### src/rtl/serial_mag_comparator_pkg.sv
// Shared definitions for the bit-serial magnitude comparator.
// FSM state encodings used by the top-level control.
package serial_mag_comparator_pkg;

  localparam logic [1:0] ST_IDLE    = 2'd0;
  localparam logic [1:0] ST_COMPARE = 2'd1;
  localparam logic [1:0] ST_DONE    = 2'd2;

endpackage

### src/rtl/serial_mag_comparator_if.sv
// Operand-bit stream and result bundle of the serial comparator.
// The master drives operand bits; the slave returns status and G/L/E.
interface serial_mag_comparator_if;

  logic start;
  logic bit_valid;
  logic a_bit;
  logic b_bit;
  logic busy;
  logic done;
  logic G;
  logic L;
  logic E;

  modport master (
    output start, bit_valid, a_bit, b_bit,
    input  busy, done, G, L, E
  );

  modport slave (
    input  start, bit_valid, a_bit, b_bit,
    output busy, done, G, L, E
  );

endinterface

### src/rtl/serial_mag_comparator_comparator1bit.sv
// Single-bit magnitude stage: flags a > b and a < b.
// Equality is implied when neither flag is set.
module comparator1bit (
  input  logic a,
  input  logic b,
  output logic g,
  output logic l
);

  assign g = a & ~b;
  assign l = ~a & b;

endmodule

### src/rtl/serial_mag_comparator.sv
// Bit-serial N-bit magnitude comparator, operands MSB first.
// The first differing bit decides; G/L/E are registered and held.
module serial_mag_comparator
  import serial_mag_comparator_pkg::*;
#(
  parameter int WIDTH = 8
) (
  input logic               clk,
  input logic               rst_n,
  serial_mag_comparator_if.slave bus
);

  localparam int CW = $clog2(WIDTH);
  localparam logic [CW-1:0] LAST = CW'(WIDTH - 1);

  logic [1:0]    state;
  logic [CW-1:0] cnt;
  logic          gt;
  logic          lt;
  logic          decided;
  logic          g_q;
  logic          l_q;
  logic          e_q;
  logic          sg;
  logic          sl;
  logic          dec_n;
  logic          gt_n;
  logic          lt_n;

  comparator1bit u_stage (
    .a (bus.a_bit),
    .b (bus.b_bit),
    .g (sg),
    .l (sl)
  );

  // Decision including the pair on the wires, so the last pair counts
  always_comb begin
    dec_n = decided;
    gt_n  = gt;
    lt_n  = lt;
    if (!decided && (sg || sl)) begin
      dec_n = 1'b1;
      gt_n  = sg;
      lt_n  = sl;
    end
  end

  always_ff @(posedge clk or negedge rst_n) begin
    if (!rst_n) begin
      state   <= ST_IDLE;
      cnt     <= '0;
      gt      <= 1'b0;
      lt      <= 1'b0;
      decided <= 1'b0;
      g_q     <= 1'b0;
      l_q     <= 1'b0;
      e_q     <= 1'b0;
    end else begin
      case (state)
        ST_IDLE: begin
          if (bus.start) begin
            state   <= ST_COMPARE;
            cnt     <= '0;
            gt      <= 1'b0;
            lt      <= 1'b0;
            decided <= 1'b0;
            g_q     <= 1'b0;
            l_q     <= 1'b0;
            e_q     <= 1'b0;
          end
        end
        ST_COMPARE: begin
          if (bus.bit_valid) begin
            decided <= dec_n;
            gt      <= gt_n;
            lt      <= lt_n;
            if (cnt == LAST) begin
              state <= ST_DONE;
              g_q   <= gt_n;
              l_q   <= lt_n;
              e_q   <= ~dec_n;
            end else begin
              cnt <= cnt + CW'(1);
            end
          end
        end
        ST_DONE: state <= ST_IDLE;
        default: state <= ST_IDLE;
      endcase
    end
  end

  assign bus.busy = (state == ST_COMPARE);
  assign bus.done = (state == ST_DONE);
  assign bus.G    = g_q;
  assign bus.L    = l_q;
  assign bus.E    = e_q;

endmodule
### src/flat_wrapper.sv
// flat-port wrapper written by rule: the top's interface ports become plain ports
module serial_mag_comparator_flat import serial_mag_comparator_pkg::*;
#(
  parameter int WIDTH = 8
)
  (clk, rst_n, bus_start, bus_bit_valid, bus_a_bit, bus_b_bit, bus_busy, bus_done, bus_G, bus_L, bus_E);
  serial_mag_comparator_if bus_i ();
  input logic clk;
  input logic rst_n;
  input wire logic [$bits(bus_i.start)-1:0] bus_start;
  input wire logic [$bits(bus_i.bit_valid)-1:0] bus_bit_valid;
  input wire logic [$bits(bus_i.a_bit)-1:0] bus_a_bit;
  input wire logic [$bits(bus_i.b_bit)-1:0] bus_b_bit;
  output wire logic [$bits(bus_i.busy)-1:0] bus_busy;
  output wire logic [$bits(bus_i.done)-1:0] bus_done;
  output wire logic [$bits(bus_i.G)-1:0] bus_G;
  output wire logic [$bits(bus_i.L)-1:0] bus_L;
  output wire logic [$bits(bus_i.E)-1:0] bus_E;
  assign bus_i.start = bus_start;
  assign bus_i.bit_valid = bus_bit_valid;
  assign bus_i.a_bit = bus_a_bit;
  assign bus_i.b_bit = bus_b_bit;
  assign bus_busy = bus_i.busy;
  assign bus_done = bus_i.done;
  assign bus_G = bus_i.G;
  assign bus_L = bus_i.L;
  assign bus_E = bus_i.E;
  serial_mag_comparator #(.WIDTH(WIDTH)) u_core (.clk(clk), .rst_n(rst_n), .bus(bus_i));
endmodule
### config.mk
export PLATFORM = ihp-sg13g2
export DESIGN_NAME = serial_mag_comparator_flat
export DESIGN_NICKNAME = d
export VERILOG_FILES = /design/src/rtl/serial_mag_comparator_pkg.sv /design/src/rtl/serial_mag_comparator_if.sv /design/src/rtl/serial_mag_comparator_comparator1bit.sv /design/src/rtl/serial_mag_comparator.sv /design/src/flat_wrapper.sv
export SDC_FILE = /design/constraint.sdc
export NUM_CORES = 1
export LEC_CHECK = 0
export ABC_CLOCK_PERIOD_IN_PS = 800
export BUFFER_PORTS_ARGS = -buffer_cell sg13g2_buf_2
export CORE_AREA = 22 22 85 88
export CTS_BUF_LIST = sg13g2_buf_16
export DETAILED_ROUTE_END_ITERATION = 8
export DIE_AREA = 0 0 107 110
export PLACE_DENSITY = 0.42
export SYNTH_ARGS = -nofsm -noshare
export SYNTH_HDL_FRONTEND = slang
export SYNTH_SLANG_ARGS = --single-unit
### constraint.sdc
create_clock -name clk -period 0.8 [get_ports clk]
set_input_delay 0.2 -clock clk [delete_from_list [all_inputs] [get_ports clk]]
set_output_delay 0.2 -clock clk [all_outputs]
set_load 0.03 [all_outputs]
Word-level counts from Yosys, hierarchy flattened
Index checks and enable logic that the tools add are counted.

cells by class
  mux-type cells = 27
  add/subtract/negate cells = 1
  shift-type cells = 0
  divide/modulo/power cells = 0
  reductions and logical operators = 9
  magnitude comparators = 0
  multiply operators = 0
  bitwise gates (word level) = 5
  equal/unequal tests = 7

operators with widths
  cell                                                   count
  2-to-1 mux 1 bit                                       13
  case mux 1 bit (2 select lines)                        6
  2-to-1 mux 3 bit                                       3
  AND reduction 4 bit                                    2
  2-to-1 mux 2 bit                                       3
  inequality test 2 bit, second input constant           3
  case mux 3 bit (2 select lines)                        1
  AND reduction 3 bit                                    2
  case mux 2 bit (2 select lines)                        1
  adder 3 x 1 -> 3 bit, second input constant            1
  equality test 3 bit, second input constant             1
  NOT 1 bit                                              3
  bitwise AND 1 bit                                      2
  equality test 2 x 1 -> 1 bit, second input constant    1
  equality test 2 bit, second input constant             1
  zero test 2 bit                                        1
  inequality test 2 x 1 -> 1 bit, second input constant  1
  nonzero test 2 bit                                     1
  logical AND 1 bit                                      1
  zero test 1 bit                                        1
  logical OR 1 bit                                       1

storage, ports and cells
  logic and storage cells = 57
  input bits = 6
  memories kept = 0
  flip-flop bits (word level) = 11
  latch bits = 0
  bits in writable memories = 0
  memory bits (read-only) = 0
  output and inout port bits = 5

Logic depth before layout (Yosys ltp)
Gate-level depths: netlist (run 1).

  depth in word-level cells = 9
  mapped depth = 5
  mapped depth without buffers = 4

Hierarchy
Synthesis (run 1) repeated with hierarchy kept, for this count alone.

second synthesis, totals
  cell total of the unflattened synthesis = 74
  area total of the unflattened synthesis = 1,143.0 um^2

modules (own cells, without submodules)
  module                 cells an instance  area each (um^2)  sequential area each (um^2)  times used
  serial_mag_comparator  72                 1,124.9           538.9                        1
  comparator1bit         2                  18.1              0.0                          1

Worst setup path after synthesis (run 1)
Ideal clock, no wire load.

  kind = register to register
  start = reg u_core.state[0]
  end = reg u_core.gt
  data required time = 0.671 ns
  period minus slack after synthesis = 0.939 ns
  library setup time = 0.129 ns
  stages on the path, launching flop included = 5
  arrival time = 0.810 ns
  buffers on the path = 0
  setup slack = -0.139 ns
  cells stage by stage = dfrbpq_1 inv_1 nor2_1 nand2_1 o21ai_1

on the way
  cells in the longest elaborated chain, start to end = 3
  elaborated cells on any way between the ends = 7
  those cells by class = eq/ne: 3; mux: 1; reduce/logical: 3

ends and longest elaborated chain
  item                                                                   line                         RTL
  start, declared                                                        serial_mag_comparator.sv:16  logic [1:0] state;
  start signal, assigned                                                 serial_mag_comparator.sv:51  state <= ST_IDLE;
  start signal, assigned                                                 serial_mag_comparator.sv:63  state <= ST_COMPARE;
  start signal, assigned                                                 serial_mag_comparator.sv:79  state <= ST_DONE;
  equality test 2 x 1 -> 1 bit (*)                                       -
  via bus_busy                                                           flat_wrapper.sv:14           output wire logic [$bits(bus_i.busy)-1:0] bus_busy;
  inequality test 2 bit (no line) or nonzero test 2 bit (tied branches)  -
  AND reduction 3 bit (no line)                                          -
  end signal, assigned                                                   serial_mag_comparator.sv:76  gt <= gt_n;
  end, declared                                                          serial_mag_comparator.sv:18  logic gt;

Mark *: on every way through the listed nets, which the timed path passes. The rest lies on a longest branch.
A chain may end at the register's enable or synchronous reset.

Worst setup path after layout (run 1)
  start = reg u_core.state[0]
  end = reg u_core.cnt[0]

on the way
  cells in the longest elaborated chain, start to end = 3
  elaborated cells on any way between the ends = 8
  those cells by class = eq/ne: 4; mux: 1; reduce/logical: 3

ends and longest elaborated chain
  item                                                                   line                         RTL
  equality test 2 x 1 -> 1 bit or zero test 2 bit (tied branches)        serial_mag_comparator.sv:60  case (state)
  inequality test 2 bit (no line) or nonzero test 2 bit (tied branches)  -
  AND reduction 4 bit (no line)                                          -
  end signal, assigned                                                   serial_mag_comparator.sv:84  cnt <= cnt + CW'(1);
  end, declared                                                          serial_mag_comparator.sv:17  logic [CW-1:0] cnt;

Several ways; a longest one is shown, not always the timed one.

==> results of run 1 <==
==> flip-flops by register name, summed over array words and instances, names as in the netlist <==
| name | cells |
|---|---|
| u_core.bus.G | 1 |
| u_core.state | 2 |
| u_core.decided | 1 |
| u_core.lt | 1 |
| u_core.bus.E | 1 |
| u_core.bus.L | 1 |
| u_core.cnt | 3 |
| u_core.gt | 1 |
==> stage by stage <==
step | instance area, sq um | setup slack (ns) | hold slack, ns | utilization
after floorplan | 1000 | 0.00445 | 0.271 | -
after global placement | 1170 | -0.0788 | 0.290 | 0.289
after detailed placement | 1170 | -0.0695 | 0.291 | 0.289
after CTS | 1350 | -0.0467 | 0.265 | 0.334
after global routing | 1460 | -0.0883 | 0.268 | 0.361
final | 1460 | -0.0426 | 0.271 | 0.361
==> final cells by class <==
class / count / area share
Sequential cell: 11 / 0.372
Multi-Input combinational cell: 44 / 0.293
Timing Repair Buffer: 32 / 0.210
Clock buffer: 3 / 0.0934
Inverter: 5 / 0.0274
Clock inverter: 1 / 0.00374
==> metal layers <==
| metal | GRT usage | share of wire |
|---|---|---|
| Metal4 | 0 | 0.0040 |
| Metal3 | 0.0465 | 0.46 |
| Metal2 | 0.0662 | 0.54 |
| Metal5 | 0 | 0 |
==> cells in the final DEF (no fill, tap or decap) <==
| cell | instances |
|---|---|
| a21o_2 | 1 |
| a21oi_1 | 5 |
| a21oi_2 | 1 |
| a22oi_1 | 4 |
| and2_1 | 2 |
| buf_1 | 16 |
| buf_16 | 3 |
| buf_2 | 11 |
| buf_4 | 3 |
| buf_8 | 2 |
| dfrbpq_1 | 9 |
| dfrbpq_2 | 2 |
| inv_1 | 5 |
| inv_8 | 1 |
| nand2_1 | 5 |
| nand2_2 | 3 |
| nand2b_1 | 2 |
| nand2b_2 | 1 |
| nand3_1 | 4 |
| nor2_1 | 1 |
| nor2_2 | 2 |
| nor2b_1 | 1 |
| o21ai_1 | 9 |
| or2_1 | 2 |
| xor2_1 | 1 |
==> kinds of logic after synthesis <==
family          Yosys count
xor+xnor                  1
flops                    11
buf+inv                   6
simple gates             23
compound gates           20
==> final timing paths <==
| kind | startpoint | slack [ns] | to | cells past startpoint |
|---|---|---|---|---|
| setup / recovery | u_core.state[0] | -0.04 | u_core.cnt[0] | 5 |
| hold / removal | rst_n | 0.27 | u_core.state[1] | 1 |
| setup reg to reg | u_core.state[0] | -0.04 | u_core.cnt[0] | 5 |
| hold reg to reg | u_core.cnt[1] | 0.30 | u_core.cnt[1] | 2 |
| max in group asynchronous | rst_n | 0.37 | u_core.gt | 2 |
| min in group clk | u_core.cnt[1] | 0.30 | u_core.cnt[1] | 2 |
==> what timing repair did <==
item | 4_1_cts | 5_1_grt
endpoints found under the setup margin | 9 | 13
pin swaps | 0 | 6
setup buffers | 2 | 8
cloned | 0 | 0
resized for setup | 6 | 7
==> where the power goes <==
group          total (mW)  switching (mW)  internal (mW)
Clock               0.720           0.170          0.549
Sequential           1.19           0.106           1.08
Combinational       0.927           0.475          0.452
==> impl_metrics.tcl, run 1 <==
set metrics [dict create \
    drv_fanout 0 \
    p_leak_nw 171 \
    rsz0062_at_grt "yes" \
    dp_cells 82 \
    criticalPathCategory "reg2reg" \
    n_antenna_cell 0 \
    cts_hold_buf 0 \
    crit_path_max_incr_delay_ns 0.20 \
    synth_top_flop_cell "dfrbpq_1" \
    io_pins 11 \
    drt_iter0_markers 21 \
    wl_metal2_um 1070 \
    final_max_slew_viol_count 0 \
    cp.required_ns 0.80 \
    ant_nets 0 \
    port_buffers 10 \
    startpoint_type "register" \
    cp_top_family "compound AO/OA/AOI/OAI gates" \
    grt_max_degree 9 \
    seq_area_frac_synth 0.545 \
    dieArea_sq_um 11800 \
    hold_path_class "in2async" \
    fin_skew_ns 0.000432 \
    yosysTopAreaCell "dfrbpq_1" \
    tns_ns -0.208 \
    core_area_sq_um 4040 \
    first_pass_iters 4 \
    cts_tree "built" \
    drc_errors 0 \
    synth_xor_area_frac 0.0147 \
    slowest_stage "dfrbpq_2" \
    grtUsageTotal 0.0277 \
    synth_area_leaders "dfrbpq_1 (55%), o21ai_1 (8.3%), a21oi_1 (5.5%)" \
    area_delta_synth_final_pct 47.3 \
    post_drt_via_cell_ratio 5.35 \
    drive_above_1_share 0.313 \
    synth_compound_area_frac 0.194 \
    yosysTopAreaCellShare 0.545 \
    period_share 1.05 \
    ys_warn_count 1 \
    failed_checks "setup timing" \
    globalRouteOverflowTotal 0 \
    syn_avg_cell_area_sq_um 16.2 \
    path_buf_inv 1 \
    numClockSinks 11 \
    die_x_um 107 \
    grt_pass1_wl_um 3330 \
    arrival_ns 0.84 \
    tap-cell-count 0 \
    vdd_drop_max_uv 7670 \
    synthCells 61 \
    max-cap-violations 0 \
    tightestPinTransition_ns 0.129 \
    clock-root-buffer "buf_16" \
    multiInputGateArea_sq_um 426 \
    cts_buffer_depth 2 \
    synthMuxAreaShare 0 \
    initial_core_util 0.245 \
    clkSlewWorstSetupHoldPaths_ns 0.02 \
    route.metal4.wl_um 8 \
    htree_levels 1 \
    register_area_sq_um 543 \
    status "finished, violations left" \
    timing.slew.headroom 0.949 \
    setup_viol 7 \
    fill_cells 271 \
    crit_path_end_kind "register" \
    totalWireLength_um 1990 \
    synthSimpleGateAreaFrac 0.204 \
    final_nets 103 \
    crit_top_cell "o21ai_1" \
    cts_buffers 3 \
    synthesis.area_sq_um 989 \
    via_count 514 \
    worst-path-max-fanout 4 \
    synth-seq-cells 11 \
    final_cells 96 \
    clkLatencyLatePin_ns 0.12 \
    timing.final.ws_setup_ns -0.0426 \
    hold_viol 0 \
    wl_metal3_um 912 \
    p_total_mw 2.84 \
    syn_nets 67 \
    fmax_mhz 1190 \
    cp_cell_sequence "nand2b_2 > a21o_2 > buf_4 > o21ai_1 > o21ai_1" \
    dpl.hpwl_um 1490 \
    antenna_found_initial 0 \
    synth_comb_area_leader "simple AND/OR/NAND/NOR gates" \
    synthTopCellsByCount "dfrbpq_1 (11), o21ai_1 (9), nand2_1 (7)" \
    yosysMostFrequentCell "dfrbpq_1" \
    synthDistinctLibCells 18 \
    min_period_ns 0.843 \
    post_drt_wl_per_cell_um 20.8 \
    gp_congestion 0.464 \
    p_per_area_nw_per_um2 1950 \
    grt_pass1_vias 558 \
    die-height_um 110 \
    num_rows 17 \
]
No activity file was read; power rests on OpenSTA's default activity.
==> run 2: changes to the inputs <==
ABC_AREA = 1   (was unset)
PLACE_DENSITY = 0.43   (was 0.42)
==> run 2 against run 1 <==
Compared with the run above:
- the flow still finishes with violations (setup timing)
- synthesized cell count rose by 15%
- area after synthesis is 2.8% higher
- cell count rose by 7.3%
- total power fell by 16%
- sequential share of layout area is 0.28 points higher
- register-to-register slack better by 0.04 ns
- cell area shrank 0.75%
- clock power up 1%
- critical path type unchanged
- largest cell class unchanged
- largest power group unchanged
- highest routed layer is now Metal3
==> impl_metrics.tcl, run 2 <==
set metrics [dict create \
    status "finished, violations left" \
    failed_checks "setup timing" \
    antenna_found_initial 0 \
    path_buf_inv 1 \
    tightestPinTransition_ns 0.116 \
    period_share 1.00 \
    rr_startpoint "u_core.state[0]" \
    clkLatencyLatePin_ns 0.12 \
    core_area_sq_um 4040 \
    p_per_area_nw_per_um2 1660 \
    final_nets 110 \
    io_pins 11 \
    globalRouteOverflowTotal 0 \
    synth_comb_area_leader "simple AND/OR/NAND/NOR gates" \
    clkSlewWorstSetupHoldPaths_ns 0.02 \
    cp_cell_sequence "inv_2 > nand2_2 > nand2_2 > nand2_2 > nor2_2 > nand3_1 > nand2_1" \
    final_max_slew_viol_count 0 \
    cts_buffer_depth 2 \
    criticalPathCategory "reg2reg" \
    synth_compound_area_frac 0.0714 \
    r2r-end "u_core.bus.L" \
    largest_reg_flops 3 \
    area_delta_synth_final_pct 42.3 \
    dieArea_sq_um 11800 \
    worstSetupPathDepth 7 \
    timing.final.ws_setup_ns -0.00327 \
    ys_warn_count 1 \
    crit_path_max_incr_delay_ns 0.20 \
    port_buffers 10 \
    tns_ns -0.00327 \
    synthSimpleGateAreaFrac 0.334 \
    synth_top_flop_cell "dfrbpq_1" \
    fmax_mhz 1240 \
    die-height_um 110 \
    final_common_cell "buf_1" \
    initial_core_util 0.251 \
    clock-root-buffer "buf_16" \
    gp_congestion 0.453 \
    totalWireLength_um 1960 \
    grt_pass1_wl_um 3200 \
    cts_tree "built" \
    layout_common_cells "buf_1 (16), nand2_1 (15), buf_2 (11), nand2_2 (9), dfrbpq_1 (9)" \
    place_area_sq_um 1210 \
    grt_pass1_vias 538 \
    worst-path-max-fanout 5 \
    grtUsageTotal 0.0261 \
    cp.required_ns 0.80 \
    yosysTopAreaCell "dfrbpq_1" \
    die_x_um 107 \
    startpoint "u_core.state[0]" \
    p_leak_nw 169 \
    crit_end "u_core.bus.L" \
    post_drt_via_cell_ratio 5.01 \
    holdPathStages 2 \
    dpl.hpwl_um 1510 \
    num_rows 17 \
    largest_register "u_core.cnt" \
    ant_nets 0 \
    numClockSinks 11 \
    post_drt_wl_per_cell_um 19.0 \
    synth_xor_area_frac 0 \
    hold_viol 0 \
    drive_above_1_share 0.340 \
    syn_nets 76 \
    seq_area_frac_synth 0.530 \
    r2r_slack_ns -0.003 \
    first_pass_iters 3 \
    rsz0062_at_grt "yes" \
    reg_top3 "u_core.cnt (3), u_core.state (2)" \
    yosysTopAreaCellShare 0.530 \
    crit_top_cell "nand2_2" \
    utilization 0.358 \
    slowest_stage "dfrbpq_2" \
    grt_max_degree 9 \
    startpoint_type "register" \
    hold_path_class "reg2reg" \
    yosysMostFrequentCell "nand2_1" \
    synthTopCellsByCount "nand2_1 (19), dfrbpq_1 (11), nand3_1 (8)" \
    fin_hold_ws_ns 0.288 \
    drv_fanout 0 \
    fin_area_sq_um 1450 \
    synthDistinctLibCells 13 \
    drc_errors 0 \
    crit_path_end_kind "register" \
    vdd_drop_max_uv 7660 \
    synth-seq-cells 11 \
    n_antenna_cell 0 \
    syn_avg_cell_area_sq_um 14.5 \
    fin_skew_ns 0.000834 \
    htree_levels 1 \
    drt_iter0_markers 30 \
    max-cap-violations 0 \
    synthCells 70 \
    synth_area_leaders "dfrbpq_1 (53%), nand2_1 (14%), nand3_1 (7.1%)" \
    via_count 516 \
    cts_buffers 3 \
    setup_viol 1 \
    arrival_ns 0.80 \
    timing.slew.headroom 0.954 \
    r2r_cells 7 \
    cts_hold_buf 0 \
    pre_cts_ws_ns -0.0661 \
    synthMuxAreaShare 0 \
    min_period_ns 0.803 \
    cp_top_family "simple AND/OR/NAND/NOR gates" \
    tap-cell-count 0 \
    synthesis.area_sq_um 1020 \
]
==> run 2: per-stage QoR <==
step                      instances  total power [mW]
after floorplan                  70              1.40
after global placement           94              1.59
after detailed placement         94              1.60
after CTS                       103              2.40
after global routing            103              2.51
final                           103              2.40
==> run 2: per-layer routing <==
| layer | wire length [um] | global-route usage | vias to the layer above |
|---|---|---|---|
| Metal5 | 0 | 0 | - |
| Metal2 | 1280 | 0.0792 | 218 |
| Metal4 | 0 | 0 | 0 |
| Metal3 | 680 | 0.0306 | 0 |
| Metal1 | - | - | 298 |
==> run 2: worst min path at each step <==
stage                    from              to  slack (ns)
2_1_floorplan  u_core.decided  u_core.decided        0.27
4_1_cts             u_core.gt       u_core.gt        0.29
3_5_place_dp        u_core.gt       u_core.gt        0.28
3_3_place_gp   u_core.decided  u_core.decided        0.28
5_1_grt             u_core.lt       u_core.lt        0.31
6_report            u_core.lt       u_core.lt        0.29
==> run 2: area by class of cell <==
| cell class | instances | area, sq um |
|---|---|---|
| clock inverter | 1 | 5.44 |
| multi-input combinational | 49 | 434 |
| clock buffer | 3 | 136 |
| timing repair buffer | 29 | 254 |
| fill | 275 | 2590 |
| sequential | 11 | 543 |
| inverter | 10 | 74.4 |
==> run 2: tightest hold or removal path: stages (launching register included) <==
cell	delay, ns
dfrbpq_1	0.17
nand2_1	0.04
nand2_1	0.04
==> run 2: repair_timing <==
item | 4_1_cts | 5_1_grt
gates resized for setup | 8 | 8
setup buffers | 5 | 2
setup endpoints to repair | 7 | 10
pin swaps | 2 | 4
==> run 2: cells by family after synthesis <==
logic type | count (synthesis)
AO/OA/AOI/OAI | 8
flip-flops | 11
AND/OR/NAND/NOR | 41
buffers and inverters | 10
==> run 2: power by group <==
group          internal (mW)  switching [mW]  total (mW)
sequential              1.01          0.0669        1.07
clock                  0.549           0.180       0.730
combinational          0.257           0.337       0.594
total                   1.81           0.584        2.40
